**src/rtl/uart_pkg.sv**
```systemverilog
// Shared types and helpers for the framed UART receiver.
package uart_pkg;

  // Parity mode of a frame.
  typedef enum logic [1:0] {
    PAR_NONE = 2'd0,
    PAR_EVEN = 2'd1,
    PAR_ODD  = 2'd2
  } parity_e;

  // Receiver frame states.
  typedef enum logic [2:0] {
    ST_IDLE   = 3'd0,
    ST_START  = 3'd1,
    ST_DATA   = 3'd2,
    ST_PARITY = 3'd3,
    ST_STOP   = 3'd4
  } rx_state_e;

  // 2-of-3 majority vote.
  function automatic logic maj3(input logic a, input logic b, input logic c);
    return (a & b) | (a & c) | (b & c);
  endfunction

endpackage

```
**src/rtl/uart_rx_sync.sv**
```systemverilog
// Line conditioning for uart_rx: 2-flop synchroniser plus, when
// UART_RX_MAJORITY_EN is defined, a 3-tap majority filter on the
// synchronised line. sample_c is what the frame FSM samples.
module uart_rx_sync
  import uart_pkg::*;
(
  input  logic clk,
  input  logic reset,
  input  logic uart_rx,
  output logic rx_s,
  output logic sample_c
);

  logic rx_meta;

  // Two-stage synchroniser; idles high out of reset.
  always_ff @(posedge clk or negedge reset) begin
    if (!reset) begin
      rx_meta <= 1'b1;
      rx_s    <= 1'b1;
    end else begin
      rx_meta <= uart_rx;
      rx_s    <= rx_meta;
    end
  end

`ifdef UART_RX_MAJORITY_EN
  logic [1:0] hist;

  // Two older copies of rx_s; the vote window is centred one clock back.
  always_ff @(posedge clk or negedge reset) begin
    if (!reset) begin
      hist <= 2'b11;
    end else begin
      hist <= {hist[0], rx_s};
    end
  end

  assign sample_c = maj3(rx_s, hist[0], hist[1]);
`else
  assign sample_c = rx_s;
`endif

endmodule

```
**src/rtl/uart_rx_framed.sv**
```systemverilog
// Parametrised UART receiver: configurable data width, parity and stop
// bits, with parity and framing error reporting. One ok pulse per frame.
// Optional feature: define UART_RX_MAJORITY_EN to take every mid-bit sample
// as a 2-of-3 majority around the sample point (one extra clock of latency).
module uart_rx_framed
  import uart_pkg::*;
#(
  parameter int unsigned CLK_PER_HALF_BIT = 4,
  parameter int unsigned CLK_PER_BIT      = 8,
  parameter int unsigned DATA_BITS        = 8,
  parameter parity_e     PARITY           = PAR_NONE,
  parameter int unsigned STOP_BITS        = 1
) (
  input  logic                 clk,
  input  logic                 reset,
  input  logic                 uart_rx,
  output logic [DATA_BITS-1:0] data,
  output logic                 ok,
  output logic                 parity_err,
  output logic                 frame_err,
  output logic                 waiting
);

  localparam int unsigned CNT_W = $clog2(CLK_PER_BIT);
  localparam int unsigned IDX_W = $clog2(DATA_BITS + 1);

  localparam logic [CNT_W-1:0] CNT_ONE   = CNT_W'(1);
  localparam logic [CNT_W-1:0] CNT_HALF  = CNT_W'(CLK_PER_HALF_BIT);
  localparam logic [CNT_W-1:0] CNT_MID   = CNT_W'(CLK_PER_BIT - 1);
  localparam logic [IDX_W-1:0] IDX_ONE   = IDX_W'(1);
  localparam logic [IDX_W-1:0] IDX_LAST  = IDX_W'(DATA_BITS - 1);
  localparam logic [IDX_W-1:0] STOP_LAST = IDX_W'(STOP_BITS - 1);
  localparam logic             ODD_PAR   = (PARITY == PAR_ODD);

  // Parameter range checks at elaboration.
  if (CLK_PER_BIT < 4) begin : g_chk_cpb
    $error("uart_rx_framed: CLK_PER_BIT must be >= 4");
  end
  if (CLK_PER_HALF_BIT < 2 || CLK_PER_HALF_BIT > CLK_PER_BIT - 1) begin : g_chk_half
    $error("uart_rx_framed: CLK_PER_HALF_BIT must be in 2..CLK_PER_BIT-1");
  end
  if (DATA_BITS < 5 || DATA_BITS > 9) begin : g_chk_data
    $error("uart_rx_framed: DATA_BITS must be in 5..9");
  end
  if (STOP_BITS < 1 || STOP_BITS > 2) begin : g_chk_stop
    $error("uart_rx_framed: STOP_BITS must be 1 or 2");
  end

  logic                 rx_s;
  logic                 line;
  rx_state_e            state;
  logic [CNT_W-1:0]     cnt;
  logic [IDX_W-1:0]     idx;
  logic [DATA_BITS-1:0] shreg;
  logic                 par_acc;
  logic                 pe_pend;
  logic                 fe_acc;
  logic                 armed;
  logic                 mid;

  uart_rx_sync u_sync (
    .clk      (clk),
    .reset    (reset),
    .uart_rx  (uart_rx),
    .rx_s     (rx_s),
    .sample_c (line)
  );

  assign mid = (cnt == CNT_MID);

  // Frame FSM: start qualification, mid-bit sampling and result registers.
  // armed blocks a new start until the line has been seen high, so a break
  // following a bad stop bit is not taken as a fresh frame.
  always_ff @(posedge clk or negedge reset) begin
    if (!reset) begin
      state      <= ST_IDLE;
      cnt        <= '0;
      idx        <= '0;
      shreg      <= '0;
      par_acc    <= 1'b0;
      pe_pend    <= 1'b0;
      fe_acc     <= 1'b0;
      armed      <= 1'b1;
      data       <= '0;
      ok         <= 1'b0;
      parity_err <= 1'b0;
      frame_err  <= 1'b0;
      waiting    <= 1'b1;
    end else begin
      ok <= 1'b0;
      unique case (state)
        ST_IDLE: begin
          if (rx_s) begin
            armed <= 1'b1;
          end
          if (!line && armed) begin
            state   <= ST_START;
            cnt     <= CNT_ONE;
            waiting <= 1'b0;
          end
        end

        ST_START: begin
          if (cnt == CNT_HALF) begin
            if (line) begin
              state   <= ST_IDLE;
              waiting <= 1'b1;
            end else begin
              state   <= ST_DATA;
              cnt     <= '0;
              idx     <= '0;
              par_acc <= 1'b0;
              pe_pend <= 1'b0;
              fe_acc  <= 1'b0;
            end
          end else begin
            cnt <= cnt + CNT_ONE;
          end
        end

        ST_DATA: begin
          if (mid) begin
            cnt     <= '0;
            shreg   <= {line, shreg[DATA_BITS-1:1]};
            par_acc <= par_acc ^ line;
            if (idx == IDX_LAST) begin
              idx   <= '0;
              state <= (PARITY != PAR_NONE) ? ST_PARITY : ST_STOP;
            end else begin
              idx <= idx + IDX_ONE;
            end
          end else begin
            cnt <= cnt + CNT_ONE;
          end
        end

        ST_PARITY: begin
          if (mid) begin
            cnt     <= '0;
            pe_pend <= ((par_acc ^ line) != ODD_PAR);
            state   <= ST_STOP;
          end else begin
            cnt <= cnt + CNT_ONE;
          end
        end

        ST_STOP: begin
          if (mid) begin
            cnt <= '0;
            if (idx == STOP_LAST) begin
              ok         <= 1'b1;
              data       <= shreg;
              parity_err <= pe_pend;
              frame_err  <= fe_acc | ~line;
              armed      <= line;
              idx        <= '0;
              state      <= ST_IDLE;
              waiting    <= 1'b1;
            end else begin
              fe_acc <= fe_acc | ~line;
              idx    <= idx + IDX_ONE;
            end
          end else begin
            cnt <= cnt + CNT_ONE;
          end
        end

        default: begin
          state   <= ST_IDLE;
          waiting <= 1'b1;
        end
      endcase
    end
  end

endmodule

```
**config.mk**
```make
export PLATFORM = ihp-sg13g2
export DESIGN_NAME = uart_rx_framed
export DESIGN_NICKNAME = d
export VERILOG_FILES = /design/src/rtl/uart_pkg.sv /design/src/rtl/uart_rx_sync.sv /design/src/rtl/uart_rx_framed.sv
export SDC_FILE = /design/constraint.sdc
export NUM_CORES = 1
export LEC_CHECK = 0
export BUFFER_PORTS_ARGS = -buffer_cell sg13g2_buf_2
export CORE_ASPECT_RATIO = 1.25
export CORE_UTILIZATION = 34
export DETAILED_ROUTE_END_ITERATION = 12
export PLACE_DENSITY_LB_ADDON = 0.05
export SYNTH_ARGS = -nofsm -noshare
export SYNTH_HDL_FRONTEND = slang
export SYNTH_SLANG_ARGS = --single-unit
```
**constraint.sdc**
```tcl
create_clock -name clk -period 1 [get_ports clk]
set_input_delay 0.15 -clock clk [delete_from_list [all_inputs] [get_ports clk]]
set_output_delay 0.15 -clock clk [all_outputs]
set_load 0.1 [all_outputs]
```
---- After elaboration in Yosys (flattened, before gate mapping) ----
Cells that the tools add are included.
operators by class
  add/subtract/negate cells ............... 2
  eq/ne operators ......................... 19
  mux-type cells .......................... 40
  bitwise operators ....................... 4
  reductions and logical operators ........ 22
operators with widths
  kind                   count
  $mux W3                10
  $mux W4                6
  $ne A2 B2 Y1 const B   9
  $mux W1                15
  $pmux W3 S5            1
  $pmux W4 S3            1
  $reduce_and A4 Y1      3
  $reduce_and A5 Y1      2
  $eq A3 B3 Y1 const B   3
  $pmux W3 S3            1
  $pmux W1 S2            4
  $reduce_bool A2 Y1     4
  $reduce_and A7 Y1      1
  $eq A3 B2 Y1 const B   2
  $reduce_and A3 Y1      2
  $reduce_and A6 Y1      1
  $reduce_bool A3 Y1     2
  $add A4 B1 Y4 const B  1
  $eq A4 B3 Y1 const B   1
  $logic_not A4 Y1       1
  $ne A2 B1 Y1 const B   2
  $pmux W1 S4            1
  $add A3 B1 Y3 const B  1
  $eq A3 B1 Y1 const B   1
  11 further kinds       12
storage, ports and cells
  register bits after elaboration ......... 36
  bits of input ports ..................... 3
  logic and storage cells ................. 102

---- Longest topological paths before layout ----
Gate-level depths: netlist (run 1).
  depth after elaboration ................. 5
  depth in mapped cells ................... 8
  mapped depth without buffers ............ 5

---- Modules after synthesis ----
A second synthesis (run 1) with hierarchy kept.
unflattened totals
  cell total of the unflattened synthesis .. 177
  area, all modules ....................... 3,283.9 µm²
modules (own cells, without submodules)
  module          times used  cells an instance  area an instance (µm²)  sequential area each (µm²)
  uart_rx_framed  1           172                3,164.1                 1,665.6
  uart_rx_sync    1           5                  119.8                   98.0

---- Worst setup path after synthesis (run 1) ----
OpenSTA, ideal clock, no wires.
  path kind ............................... flip-flop to flip-flop
  start ................................... register cnt[0]
  end ..................................... register idx[0]
  library setup time ...................... 0.117 ns
  arrival ................................. 0.895 ns
  slack ................................... -0.012 ns
  cell stages (with the launch flop) ...... 9
  buffers on the path ..................... 3
  clock period less this slack ............ 1.012 ns
  cell sequence ........................... dfrbpq_1 -> buf_8 -> nand3_1 -> buf_4 -> nor3_2 -> buf_8 -> nor3_2 -> nor4_1 -> a21o_1
on the way
  word-level cells in the longest chain between the ends .. 3
  elaborated cells on any way between the ends .. 6
  classes of those cells .................. 5 x eq/ne; 1 x reduce/logical
ends and longest elaborated chain
  what                                    RTL line                                     source
  from (decl)                             uart_rx_framed.sv:52                         logic [CNT_W-1:0] cnt;
  from (signal assigned)                  uart_rx_framed.sv:117                        cnt <= cnt + CNT_ONE;
  from (signal assigned)                  uart_rx_framed.sv:133                        cnt <= cnt + CNT_ONE;
  from (signal assigned)                  uart_rx_framed.sv:143                        cnt <= cnt + CNT_ONE;
  $eq A3 B3 Y1, on equally long branches  uart_rx_framed.sv:69, uart_rx_framed.sv:104
  $ne A2 B2 Y1 (no line)                  --
  $reduce_and A5 Y1 (no line) (*)         --
  to (signal assigned)                    uart_rx_framed.sv:130                        idx <= idx + IDX_ONE;
  to (signal assigned)                    uart_rx_framed.sv:161                        idx <= idx + IDX_ONE;
  to (decl)                               uart_rx_framed.sv:53                         logic [IDX_W-1:0] idx;
Mark *: on every way between the ends. The rest lies on a longest branch, timed or not.
A chain may end at the register's enable or synchronous reset.

---- Final worst setup path (run 1) ----
  start ................................... register cnt[1]
  end ..................................... register data[1]
on the way
  word-level cells in the longest chain between the ends .. 2
ends and longest elaborated chain
  what                         RTL line               source
  $eq A3 B3 Y1                 uart_rx_framed.sv:69   assign mid = (cnt == CNT_MID);
  $reduce_and A3 Y1 (no line)  --
  to (signal assigned)         uart_rx_framed.sv:152  data <= shreg;
  to (decl)                    uart_rx_framed.sv:17   output logic [DATA_BITS-1:0] data,
Every way passes these cells.

==> results of run 1 <==
==> cell families (layout without fill, tap and decap cells) <==
group	after synthesis	in the layout	synth area share
AOI/OAI and AO/OA	38	38	0.1119
DFF	36	36	0.5254
xor gates and xnor gates	3	3	0.01297
buffers and inverters	21	105	0.05730
muxes	18	18	0.09730
and+or+nand+nor	72	72	0.1951
==> state kept, by name, indices dropped and copies added (netlist names) <==
name	flops
armed	1
cnt	3
data	8
fe_acc	1
frame_err	1
idx	4
ok	1
par_acc	1
parity_err	1
pe_pend	1
shreg	8
state	3
u_sync.rx_meta	1
u_sync.rx_s	1
waiting	1
==> per-stage QoR <==
step,cell area [um2],util
after global routing,4218,0.4357
after detailed placement,3798,0.3922
final,4218,0.4357
after global placement,3798,0.3922
after floorplan,3366,-
after CTS,4059,0.4192
==> per-layer routing <==
layer,wire length (um),vias to the layer above
Metal4,228,0
Metal3,2501,31
Metal1,-,847
Metal5,0,-
Metal2,3915,722
==> cells in the final DEF (no fill, tap or decap), drive strengths merged, types with 2 or more instances in the layout <==
cell type and n:
and2 2, o21ai 11, nand4 3, nand2 11, mux2 18, a22oi 3
xnor2 2, a21o 4, a21oi 18, or2 5, nor2 17, buf 90
nor4 4, dfrbpq 36, nand3 8, inv 14, nor3 8, nand2b 7
nor2b 5, a221oi 2
==> path summary, 6_finish.rpt <==
path                                           from               endpoint  slack (ps)  cells after the start
setup / recovery                 cnt[1]$_DFFE_PN0P_    data[1]$_DFFE_PN0P_         -60                      6
hold / removal                                reset    data[2]$_DFFE_PN0P_         160                      1
setup reg to reg                 cnt[1]$_DFFE_PN0P_    data[1]$_DFFE_PN0P_         -60                      6
hold reg to reg            u_sync.rx_meta$_DFF_PN1_  u_sync.rx_s$_DFF_PN1_         200                      0
max in group asynchronous                     reset   shreg[5]$_DFFE_PN0P_         580                      2
min in group clk           u_sync.rx_meta$_DFF_PN1_  u_sync.rx_s$_DFF_PN1_         200                      0
==> power groups by stage <==
stage / clock [mW] / sequential [mW] / combinational (mW)
2_1_floorplan: 0 / 2.34 / 0.720
3_3_place_gp: 0 / 2.34 / 1.07
4_1_cts: 0.701 / 2.33 / 1.13
3_5_place_dp: 0 / 2.34 / 1.08
6_report: 0.682 / 2.34 / 1.23
5_1_grt: 0.760 / 2.36 / 1.36
==> what timing repair did <==
action                                  in CTS  in global routing
endpoints found under the setup margin      21                 31
setup buffers                                7                  4
endpoints found under the hold margin        0                  1
resized for setup                           12                 27
pin swaps                                    7                  8
hold buffers                                 0                  1
==> area by class of cell <==
type	count	area (um2)
Timing Repair Buffer	82	772.9
Sequential cell	36	1778
Clock inverter	4	21.77
Clock buffer	9	130.6
Fill cell	616	5463
Multi-Input combinational cell	131	1459
Inverter	10	56.25
==> metrics.txt, run 1 <==
# TYPE chip_impl_metric gauge
chip_impl_metric{name="timing.final.crit_share",unit=""} 1.055
chip_impl_info{name="run_status",value="complete, but fails checks"} 1
chip_impl_metric{name="vias",unit=""} 1600
chip_impl_metric{name="wp_data_required",unit="ps"} 1110
chip_impl_metric{name="cts_h_tree_depth",unit=""} 3
chip_impl_metric{name="synth.net_count",unit=""} 191
chip_impl_metric{name="metal3_usage",unit=""} 0.07178
chip_impl_info{name="critical-path-slowest-cell",value="sg13g2_dfrbpq_2"} 1
chip_impl_metric{name="numPlacedInstances",unit=""} 248
chip_impl_metric{name="final_ant_viol_nets",unit=""} 0
chip_impl_metric{name="yosysSeqAreaShare",unit=""} 0.5254
chip_impl_metric{name="finalHoldViolCount",unit=""} 0
chip_impl_info{name="critical_path.top_delay_family",value="simple AND/OR/NAND/NOR gates"} 1
chip_impl_metric{name="yosys.cell_types.count",unit=""} 29
chip_impl_info{name="violated_checks",value="negative setup slack"} 1
chip_impl_metric{name="swShare",unit=""} 0.2675
chip_impl_info{name="post-synth-top-count-cell",value="sg13g2_dfrbpq_1"} 1
chip_impl_metric{name="final_critical_path_setup_slack",unit="ps"} -55.21
chip_impl_metric{name="initial_core_util",unit=""} 0.3467
chip_impl_metric{name="die_area",unit="um2"} 18100
chip_impl_metric{name="cp_data_arrival_time",unit="ps"} 1160
chip_impl_metric{name="post_synth_inst_count",unit=""} 188
chip_impl_metric{name="first_global_vias",unit=""} 1606
chip_impl_metric{name="fmaxAchievable",unit="MHz"} 947.7
chip_impl_metric{name="total_switching_power",unit="mW"} 1.138
chip_impl_info{name="cts_root_buffer",value="sg13g2_buf_4"} 1
chip_impl_metric{name="grt_pass1_wl",unit="um"} 10510
chip_impl_metric{name="chipHeight",unit="um"} 146.1
chip_impl_metric{name="netlist.area_leader.share",unit=""} 0.5254
chip_impl_metric{name="synth_area_per_cell",unit="um2"} 17.85
chip_impl_metric{name="area_growth_syn_to_layout",unit="%"} 25.68
chip_impl_metric{name="slew-limit-headroom",unit=""} 0.9117
chip_impl_metric{name="p_int",unit="mW"} 3.115
chip_impl_metric{name="grt_start_max_net_pins",unit=""} 9
chip_impl_info{name="start_kind",value="register"} 1
chip_impl_metric{name="power_per_standard_cell_area",unit="nW/um2"} 1008
chip_impl_info{name="timing.hold.worst.class",value="primary input to asynchronous set/reset pin"} 1
chip_impl_info{name="synth_ff_type",value="sg13g2_dfrbpq_1"} 1
chip_impl_metric{name="route.final.wire_length",unit="um"} 6646
chip_impl_metric{name="metal2_usage",unit=""} 0.1553
chip_impl_metric{name="clock-sinks",unit=""} 36
chip_impl_info{name="synth_top_cells_by_count",value="36 x sg13g2_dfrbpq_1, 18 x sg13g2_a21oi_1, 18 x sg13g2_mux2_1"} 1
chip_impl_metric{name="setup_viol",unit=""} 19
chip_impl_metric{name="cts_inserted_buffers",unit=""} 9
chip_impl_metric{name="crit_fanout",unit=""} 5
chip_impl_info{name="crit_path_cell_trace",value="nand3_1, buf_1, nand2b_2, or2_2, buf_8, mux2_1"} 1
chip_impl_metric{name="insertion_delay",unit="ps"} 230
chip_impl_metric{name="postSynthRegisterBits",unit=""} 36
chip_impl_metric{name="vdd_ir_drop_max",unit="V"} 0.009323
chip_impl_metric{name="worst-slew-pin-transition",unit="ps"} 221.5
chip_impl_metric{name="power_frac_comb",unit=""} 0.290
chip_impl_metric{name="fin_nets",unit=""} 273
chip_impl_metric{name="drv_fanout",unit=""} 0
chip_impl_metric{name="worst_clock_skew",unit="ps"} 6.598
chip_impl_metric{name="total_power",unit="mW"} 4.253
chip_impl_metric{name="iteration_count_of_the_initial_detailed_routing_pass",unit=""} 4
chip_impl_metric{name="num_io_pins",unit=""} 15
chip_impl_metric{name="drv.max_cap_violation_count",unit=""} 0
chip_impl_metric{name="finalCriticalPeriod",unit="ps"} 1055
chip_impl_metric{name="fin_setup_tns",unit="ps"} -695.4
chip_impl_info{name="cp_endpoint_kind",value="register"} 1
chip_impl_metric{name="core.rowCount",unit=""} 29
chip_impl_metric{name="drt-initial-drc-count",unit=""} 88
chip_impl_metric{name="core-area",unit="um2"} 9682
chip_impl_metric{name="count_of_port_buffers_added_during_placement",unit=""} 14
chip_impl_metric{name="diode_insertion_count_for_antenna_repair",unit=""} 0
chip_impl_metric{name="leakage",unit="nW"} 358.7
chip_impl_metric{name="route.detailed.vias_per_inst",unit=""} 5.882
chip_impl_info{name="cts_tree",value="done"} 1
chip_impl_metric{name="n_tap_cell",unit=""} 0
chip_impl_metric{name="clock_tree.buffer_depth",unit=""} 2
chip_impl_info{name="biggest_area_consumer_among_synthesized_cells",value="sg13g2_dfrbpq_1"} 1
chip_impl_metric{name="seq_power_share",unit=""} 0.550
chip_impl_metric{name="die_x",unit="um"} 123.9
chip_impl_info{name="unrepaired_setup_endpoints_after_global_routing",value="yes"} 1
chip_impl_metric{name="global_route.usage.total",unit=""} 0.05394
chip_impl_metric{name="grt.metal4_usage",unit=""} 0
chip_impl_metric{name="drive_gt1_frac",unit=""} 0.2463
chip_impl_metric{name="grt_overflow",unit=""} 0
chip_impl_info{name="synth_top_cells_by_area",value="sg13g2_dfrbpq_1 53%, sg13g2_mux2_1 9.7%, sg13g2_a21oi_1 4.9%, sg13g2_nor2_1 3.7%, sg13g2_o21ai_1 3.0%"} 1
chip_impl_metric{name="post_synth_instance_area",unit="um2"} 3357
chip_impl_metric{name="power.clock.fraction",unit=""} 0.160
chip_impl_metric{name="critical-path-max-stage-delay",unit="ps"} 190
chip_impl_info{name="busiest_layer_in_global_routing",value="Metal2"} 1
chip_impl_metric{name="final_max_slew_viol_count",unit=""} 0
chip_impl_metric{name="worst_setup_hold_path_clk_slew",unit="ps"} 40
chip_impl_metric{name="placement.setup.worst_slack",unit="ps"} -39.16
chip_impl_metric{name="synth-warning-count",unit=""} 1
chip_impl_metric{name="initial_antenna_violation_count",unit=""} 0
chip_impl_metric{name="routabilityCongestion",unit=""} 0.4521
chip_impl_metric{name="holdWs",unit="ps"} 159.0
chip_impl_metric{name="routed_wire_length_per_instance",unit="um"} 24.43
chip_impl_metric{name="drt_drc_violations_left",unit=""} 0
chip_impl_info{name="timing_worst_setup_path_type",value="register to register"} 1
chip_impl_metric{name="instances_no_fill",unit=""} 272
chip_impl_metric{name="critical_path.n_buffers_inverters",unit=""} 2
chip_impl_metric{name="detailedPlacementHpwl",unit="um"} 5081
No activity file was read; power rests on OpenSTA's default activity.
==> run 2, diff against run 1 <==
Settings changed: ABC_AREA set to 1, SLEW_MARGIN set to 20.
==> metrics.txt, run 2 <==
# TYPE chip_impl_metric gauge
chip_impl_info{name="biggest_area_consumer_among_synthesized_cells",value="sg13g2_dfrbpq_1"} 1
chip_impl_metric{name="numPlacedInstances",unit=""} 251
chip_impl_metric{name="synth_area_per_cell",unit="um2"} 15.47
chip_impl_metric{name="grt.metal4_usage",unit=""} 0.002967
chip_impl_metric{name="yosysSeqAreaShare",unit=""} 0.5507
chip_impl_metric{name="holdWs",unit="ps"} 161.4
chip_impl_metric{name="netlist.area_leader.share",unit=""} 0.5507
chip_impl_metric{name="initial_antenna_violation_count",unit=""} 0
chip_impl_metric{name="final_core_util",unit=""} 0.4333
chip_impl_info{name="unrepaired_setup_endpoints_after_global_routing",value="yes"} 1
chip_impl_metric{name="fin_setup_tns",unit="ps"} 0
chip_impl_info{name="cts_root_buffer",value="sg13g2_buf_4"} 1
chip_impl_metric{name="instances_no_fill",unit=""} 276
chip_impl_metric{name="cts_inserted_buffers",unit=""} 9
chip_impl_metric{name="postLayoutCellArea",unit="um2"} 3963
chip_impl_info{name="worst_path_most_repeated_cell",value="sg13g2_nand2_2"} 1
chip_impl_metric{name="crit_fanout",unit=""} 5
chip_impl_metric{name="worst_clock_skew",unit="ps"} 7.750
chip_impl_metric{name="die_area",unit="um2"} 17480
chip_impl_metric{name="final_ant_viol_nets",unit=""} 0
chip_impl_info{name="synth_top_cells_by_area",value="sg13g2_dfrbpq_1 55%, sg13g2_nand2_1 14%, sg13g2_o21ai_1 5.7%, sg13g2_nand3_1 4.2%, sg13g2_inv_1 3.6%"} 1
chip_impl_info{name="layout.cells.most_common_list",value="54 x sg13g2_nand2_1, 30 x sg13g2_dfrbpq_1, 30 x sg13g2_buf_1, 25 x sg13g2_inv_1, 20 x sg13g2_o21ai_1"} 1
chip_impl_metric{name="critical_path.n_buffers_inverters",unit=""} 0
chip_impl_metric{name="placement.setup.worst_slack",unit="ps"} -20.64
chip_impl_metric{name="cts_h_tree_depth",unit=""} 3
chip_impl_info{name="layout.cells.most_common",value="sg13g2_nand2_1"} 1
chip_impl_metric{name="wp_data_required",unit="ps"} 1110
chip_impl_metric{name="vdd_ir_drop_max",unit="V"} 0.02758
chip_impl_metric{name="initial_core_util",unit=""} 0.3502
chip_impl_metric{name="clock-sinks",unit=""} 36
chip_impl_metric{name="die_x",unit="um"} 121.8
chip_impl_metric{name="core-area",unit="um2"} 9145
chip_impl_info{name="reg.largest.list",value="data: 8 flops, shreg: 8 flops, idx: 4 flops"} 1
chip_impl_metric{name="leakage",unit="nW"} 339.3
chip_impl_metric{name="worst-slew-pin-transition",unit="ps"} 223.5
chip_impl_metric{name="sequential_cell_area",unit="um2"} 1774
chip_impl_metric{name="count_of_port_buffers_added_during_placement",unit=""} 14
chip_impl_metric{name="vias",unit=""} 1516
chip_impl_metric{name="finalHoldViolCount",unit=""} 0
chip_impl_metric{name="routabilityCongestion",unit=""} 0.4644
chip_impl_metric{name="slew-limit-headroom",unit=""} 0.9109
chip_impl_metric{name="clock_tree.buffer_depth",unit=""} 2
chip_impl_metric{name="drv_fanout",unit=""} 0
chip_impl_info{name="cp_endpoint_kind",value="register"} 1
chip_impl_info{name="post-synth-top-count-cell",value="sg13g2_nand2_1"} 1
chip_impl_metric{name="setup_viol",unit=""} 0
chip_impl_info{name="start_kind",value="register"} 1
chip_impl_info{name="cts_tree",value="done"} 1
chip_impl_metric{name="synth.net_count",unit=""} 210
chip_impl_metric{name="synth-warning-count",unit=""} 1
chip_impl_metric{name="metal2_usage",unit=""} 0.1338
chip_impl_metric{name="detailedPlacementHpwl",unit="um"} 4366
chip_impl_info{name="timing_worst_setup_path_type",value="register to register"} 1
chip_impl_metric{name="worst_setup_hold_path_clk_slew",unit="ps"} 50
chip_impl_metric{name="first_global_vias",unit=""} 1443
chip_impl_info{name="critical_path.top_delay_family",value="simple AND/OR/NAND/NOR gates"} 1
chip_impl_metric{name="final_max_slew_viol_count",unit=""} 0
chip_impl_metric{name="post_synth_instance_area",unit="um2"} 3202
chip_impl_metric{name="drt_drc_violations_left",unit=""} 0
chip_impl_metric{name="fmaxAchievable",unit="MHz"} 1023
chip_impl_info{name="timing.hold.worst.class",value="primary input to asynchronous set/reset pin"} 1
chip_impl_metric{name="final_critical_path_setup_slack",unit="ps"} 22.35
chip_impl_metric{name="yosys.cell_types.count",unit=""} 23
chip_impl_info{name="crit_path_cell_trace",value="nor2_1, nand2_2, nand2_2, nand2_2, nor2_2, nand3_1, nand2_1"} 1
chip_impl_metric{name="drive_gt1_frac",unit=""} 0.2500
chip_impl_info{name="run_status",value="finished clean"} 1
chip_impl_metric{name="drt-initial-drc-count",unit=""} 70
chip_impl_metric{name="route.final.wire_length",unit="um"} 5775
chip_impl_info{name="critical-path-slowest-cell",value="sg13g2_dfrbpq_1"} 1
chip_impl_metric{name="routed_wire_length_per_instance",unit="um"} 20.92
chip_impl_metric{name="chipHeight",unit="um"} 143.5
chip_impl_metric{name="r2r.worst_path.cells",unit=""} 7
chip_impl_info{name="synth_top_cells_by_count",value="60 x sg13g2_nand2_1, 36 x sg13g2_dfrbpq_1, 21 x sg13g2_inv_1"} 1
chip_impl_metric{name="post_dp_cell_area",unit="um2"} 3576
chip_impl_metric{name="timing.final.crit_share",unit=""} 0.9777
chip_impl_metric{name="fill_cells",unit=""} 583
chip_impl_metric{name="post_synth_inst_count",unit=""} 207
chip_impl_metric{name="cp_data_arrival_time",unit="ps"} 1090
chip_impl_metric{name="core.rowCount",unit=""} 28
chip_impl_metric{name="n_tap_cell",unit=""} 0
chip_impl_metric{name="drv.max_cap_violation_count",unit=""} 0
chip_impl_metric{name="grt_start_max_net_pins",unit=""} 9
chip_impl_metric{name="area_growth_syn_to_layout",unit="%"} 23.74
chip_impl_metric{name="total_power",unit="mW"} 4.520
chip_impl_metric{name="global_route.usage.total",unit=""} 0.04926
chip_impl_metric{name="insertion_delay",unit="ps"} 230
chip_impl_metric{name="fin_nets",unit=""} 277
chip_impl_metric{name="critical-path-max-stage-delay",unit="ps"} 210
chip_impl_metric{name="grt_overflow",unit=""} 0
chip_impl_metric{name="diode_insertion_count_for_antenna_repair",unit=""} 0
chip_impl_metric{name="grt_pass1_wl",unit="um"} 8920
chip_impl_metric{name="metal3_usage",unit=""} 0.06811
chip_impl_info{name="synth_ff_type",value="sg13g2_dfrbpq_1"} 1
chip_impl_metric{name="worstSetupPathDepth",unit=""} 7
chip_impl_info{name="busiest_layer_in_global_routing",value="Metal2"} 1
chip_impl_metric{name="postSynthRegisterBits",unit=""} 36
chip_impl_metric{name="power_per_standard_cell_area",unit="nW/um2"} 1141
chip_impl_metric{name="iteration_count_of_the_initial_detailed_routing_pass",unit=""} 4
chip_impl_metric{name="route.detailed.vias_per_inst",unit=""} 5.493
chip_impl_metric{name="finalCriticalPeriod",unit="ps"} 977.7
chip_impl_metric{name="area_used_by_multi_input_combinational_logic",unit="um2"} 1283
chip_impl_metric{name="num_io_pins",unit=""} 15
run 2: layer usage:
layer	wire length, um	vias to the layer above
Metal1	-	830
Metal3	2170	36
Metal4	213	0
Metal2	3391	650
Metal5	0	-
run 2: area by class of cell:
class	count	share of cell area
inverters	24	0.03800
flip-flops and latches	36	0.4478
multi-input cells	144	0.3237
repair buffers	59	0.1520
clock inverters	4	0.005495
clock buffers	9	0.03297
run 2: final timing paths:
check | slack, ps | endpoint | from
min in group clk | 200 | u_sync.rx_s$_DFF_PN1_ | u_sync.rx_meta$_DFF_PN1_
worst min register to register | 200 | u_sync.rx_s$_DFF_PN1_ | u_sync.rx_meta$_DFF_PN1_
worst max-delay path | 20 | waiting$_DFFE_PN1P_ | idx[1]$_DFFE_PN0P_
worst max register to register | 20 | waiting$_DFFE_PN1P_ | idx[1]$_DFFE_PN0P_
worst min-delay path | 160 | data[6]$_DFFE_PN0P_ | reset
max in group asynchronous | 540 | data[0]$_DFFE_PN0P_ | reset
run 2: repair_timing:
item | in CTS | in global routing
hold buffers | 0 | 1
pin swaps | 2 | 9
cloned | 0 | 0
gates resized for setup | 3 | 21
setup buffers | 2 | 9
endpoints found under the setup margin | 17 | 32
hold endpoints to repair | 0 | 1
run 2: power breakdown:
part	internal [mW]	switching [mW]
registers	2.41	0.143
clock network	0.342	0.356
logic	0.531	0.737
run 2: logic make-up (layout without fill, tap and decap cells):
| logic type | after synthesis | count (layout) | synth area share |
|---|---|---|---|
| muxes | 2 | 2 | 0.01133 |
| buffers and inverters | 27 | 96 | 0.06006 |
| xor gates and xnor gates | 2 | 2 | 0.009065 |
| DFF | 36 | 36 | 0.5507 |
| and+or+nand+nor | 113 | 113 | 0.2918 |
| AOI/OAI and AO/OA | 27 | 27 | 0.07704 |
==> run 3, diff against run 2 <==
Settings changed: CORE_ASPECT_RATIO 1.25 to 0.75.
==> metrics.txt, run 3 (synthesis results as in run 2) <==
# TYPE chip_impl_metric gauge
chip_impl_info{name="route.top_layer_used",value="Metal4"} 1
chip_impl_info{name="start_kind",value="register"} 1
chip_impl_metric{name="num_io_pins",unit=""} 15
chip_impl_metric{name="final_ant_viol_nets",unit=""} 0
chip_impl_info{name="timing.hold.worst.class",value="primary input to asynchronous set/reset pin"} 1
chip_impl_metric{name="metal2_length",unit="um"} 2944
chip_impl_metric{name="dr_wl_metal4",unit="um"} 12
chip_impl_metric{name="finalCriticalPeriod",unit="ps"} 984.2
chip_impl_metric{name="drt-initial-drc-count",unit=""} 93
chip_impl_metric{name="global_route.usage.total",unit=""} 0.04914
chip_impl_metric{name="grt_start_max_net_pins",unit=""} 9
chip_impl_metric{name="fmaxAchievable",unit="MHz"} 1016
chip_impl_metric{name="chipHeight",unit="um"} 119.1
chip_impl_info{name="cts_tree",value="done"} 1
chip_impl_metric{name="finalHoldViolCount",unit=""} 0
chip_impl_metric{name="area_used_by_multi_input_combinational_logic",unit="um2"} 1319
chip_impl_metric{name="routed_wire_length_per_instance",unit="um"} 20.49
chip_impl_metric{name="critical_path.n_buffers_inverters",unit=""} 3
chip_impl_info{name="unrepaired_setup_endpoints_after_global_routing",value="yes"} 1
chip_impl_metric{name="core.rowCount",unit=""} 21
chip_impl_metric{name="detailedPlacementHpwl",unit="um"} 4253
chip_impl_metric{name="grt_pass1_wl",unit="um"} 9396
chip_impl_metric{name="worst_clock_skew",unit="ps"} 6.928
chip_impl_metric{name="worst_setup_hold_path_clk_slew",unit="ps"} 40
chip_impl_metric{name="first_global_vias",unit=""} 1601
chip_impl_metric{name="insertion_delay",unit="ps"} 230
chip_impl_metric{name="die_area",unit="um2"} 17510
chip_impl_metric{name="power.clock.fraction",unit=""} 0.152
chip_impl_metric{name="worst-slew-pin-transition",unit="ps"} 241.7
chip_impl_metric{name="fin_nets",unit=""} 279
chip_impl_metric{name="drv_fanout",unit=""} 0
chip_impl_metric{name="instances_no_fill",unit=""} 278
chip_impl_metric{name="drt_drc_violations_left",unit=""} 0
chip_impl_metric{name="drive_gt1_frac",unit=""} 0.2878
chip_impl_metric{name="grt_overflow",unit=""} 0
chip_impl_info{name="critical-path-slowest-cell",value="sg13g2_dfrbpq_2"} 1
chip_impl_info{name="layout.cells.most_common_list",value="50 x sg13g2_nand2_1, 31 x sg13g2_buf_1, 30 x sg13g2_dfrbpq_1, 25 x sg13g2_inv_1, 22 x sg13g2_buf_2"} 1
chip_impl_metric{name="area_growth_syn_to_layout",unit="%"} 23.63
chip_impl_metric{name="critical-path-max-stage-delay",unit="ps"} 220
chip_impl_metric{name="initial_antenna_violation_count",unit=""} 0
chip_impl_metric{name="r2r_slack",unit="ps"} 20
chip_impl_metric{name="initial_core_util",unit=""} 0.3623
chip_impl_metric{name="core-area",unit="um2"} 8840
chip_impl_metric{name="final_max_slew_viol_count",unit=""} 0
chip_impl_metric{name="route.final.wire_length",unit="um"} 5696
chip_impl_metric{name="count_of_port_buffers_added_during_placement",unit=""} 14
chip_impl_metric{name="numPlacedInstances",unit=""} 250
chip_impl_metric{name="cp_data_arrival_time",unit="ps"} 1100
chip_impl_metric{name="clock-sinks",unit=""} 36
chip_impl_info{name="cts_root_buffer",value="sg13g2_buf_4"} 1
chip_impl_info{name="worst_path_most_repeated_cell",value="sg13g2_nand2_2"} 1
chip_impl_metric{name="total_switching_power",unit="mW"} 1.278
chip_impl_metric{name="iteration_count_of_the_initial_detailed_routing_pass",unit=""} 4
chip_impl_metric{name="drv.max_cap_violation_count",unit=""} 0
chip_impl_metric{name="power_per_standard_cell_area",unit="nW/um2"} 1165
chip_impl_metric{name="die_x",unit="um"} 147.1
chip_impl_metric{name="seq_power_share",unit=""} 0.555
chip_impl_metric{name="diode_insertion_count_for_antenna_repair",unit=""} 0
chip_impl_info{name="run_status",value="finished clean"} 1
chip_impl_metric{name="power_frac_comb",unit=""} 0.294
chip_impl_metric{name="vias",unit=""} 1510
chip_impl_info{name="layout.cells.most_common",value="sg13g2_nand2_1"} 1
chip_impl_metric{name="fill_cells",unit=""} 575
chip_impl_info{name="timing_worst_setup_path_type",value="register to register"} 1
chip_impl_metric{name="slew-limit-headroom",unit=""} 0.9036
chip_impl_metric{name="n_tap_cell",unit=""} 0
chip_impl_metric{name="cts_inserted_buffers",unit=""} 9
chip_impl_metric{name="metal3WireLength",unit="um"} 2739
chip_impl_info{name="crit_path_cell_trace",value="buf_2, nor3_2, buf_8, nand2_2, nand3_1, buf_4, nand2_2, nand2_1"} 1
chip_impl_info{name="cp_endpoint_kind",value="register"} 1
chip_impl_metric{name="crit_fanout",unit=""} 5
chip_impl_metric{name="swShare",unit=""} 0.2770
chip_impl_info{name="reg.largest.list",value="data: 8 flops, shreg: 8 flops, idx: 4 flops"} 1
chip_impl_metric{name="leakage",unit="nW"} 317.1
chip_impl_info{name="critical_path.top_delay_family",value="simple AND/OR/NAND/NOR gates"} 1
chip_impl_metric{name="wp_data_required",unit="ps"} 1120
chip_impl_metric{name="cts_h_tree_depth",unit=""} 3
chip_impl_metric{name="setup_viol",unit=""} 0
chip_impl_metric{name="timing.final.crit_share",unit=""} 0.9842
chip_impl_metric{name="total_power",unit="mW"} 4.612
chip_impl_metric{name="vdd_ir_drop_max",unit="V"} 0.02862
chip_impl_metric{name="p_int",unit="mW"} 3.334
chip_impl_metric{name="route.detailed.vias_per_inst",unit=""} 5.432
chip_impl_metric{name="routabilityCongestion",unit=""} 0.4529
chip_impl_metric{name="sequential_cell_area",unit="um2"} 1774
chip_impl_metric{name="clock_tree.buffer_depth",unit=""} 2
run 3: changes by cell type in the layout (fill, tap and decap cells not counted):
cell            previous run  this run
sg13g2_nor2_1             12         7
sg13g2_inv_4               1         2
sg13g2_nand2_1            54        50
sg13g2_buf_8               6         3
sg13g2_nor2b_2             1         2
sg13g2_nor2b_1             1         0
sg13g2_inv_8               1         0
sg13g2_nand2_2            12        16
sg13g2_nor2_2              7        12
sg13g2_buf_4              14        13
sg13g2_buf_1              30        31
sg13g2_buf_2              17        22
run 3: through the flow:
stage | hold WS [ps] | setup slack (ps) | cell area, um2 | utilization | setup TNS, ps
floorplan | 183.6 | 86.81 | 3202 | - | 0
global placement | 189.3 | -24.44 | 3522 | 0.3984 | -77.13
detailed placement | 190.7 | -36.76 | 3522 | 0.3984 | -178.3
CTS | 4.281 | 1.129 | 3749 | 0.4241 | 0
global route | 136.1 | -63.67 | 3959 | 0.4479 | -515.6
finish | 147.6 | 15.81 | 3959 | 0.4479 | 0
run 3: power groups by stage:
stage / clock network, mW / registers, mW / logic [mW]
final: 0.700 / 2.56 / 1.35
after global routing: 0.795 / 2.58 / 1.55
after CTS: 0.732 / 2.54 / 1.19
after detailed placement: 0 / 2.56 / 1.15
after global placement: 0 / 2.55 / 1.14
after floorplan: 0 / 2.57 / 0.782
run 3: worst reg2reg max path, stage by stage, from the launching register on:
cell and delay, ps:
sg13g2_dfrbpq_2 220, sg13g2_buf_2 90, sg13g2_nor3_2 100, sg13g2_buf_8 110, sg13g2_nand2_2 90, sg13g2_nand3_1 70, sg13g2_buf_4 110, sg13g2_nand2_2 50
sg13g2_nand2_1 30
run 3: layer usage:
layer,vias up,track usage
Metal1,830,-
Metal2,674,0.1124
Metal4,0,0
Metal5,-,0
Metal3,6,0.08701
run 3: area by class of cell:
class                      instances  share of cell area
clock buffer                       9             0.03300
timing repair buffer              61              0.1439
clock inverter                     4            0.005500
inverter                          24             0.03621
multi-input combinational        144              0.3332
sequential                        36              0.4482
run 3: worst paths after layout:
kind	end	startpoint	depth (start not counted)
setup / recovery	idx[1]$_DFFE_PN0P_	state[1]$_DFFE_PN0P_	8
hold / removal	state[2]$_DFFE_PN0P_	reset	1
setup reg to reg	idx[1]$_DFFE_PN0P_	state[1]$_DFFE_PN0P_	8
hold reg to reg	u_sync.rx_s$_DFF_PN1_	u_sync.rx_meta$_DFF_PN1_	0
max in group asynchronous	idx[1]$_DFFE_PN0P_	reset	2
min in group clk	u_sync.rx_s$_DFF_PN1_	u_sync.rx_meta$_DFF_PN1_	0
run 3: timing repair:
action	4_1_cts	5_1_grt
hold buffers	0	1
endpoints found under the hold margin	0	1
setup endpoints to repair	20	29
gates resized for setup	8	32
pin swaps	6	19
setup buffers	5	9
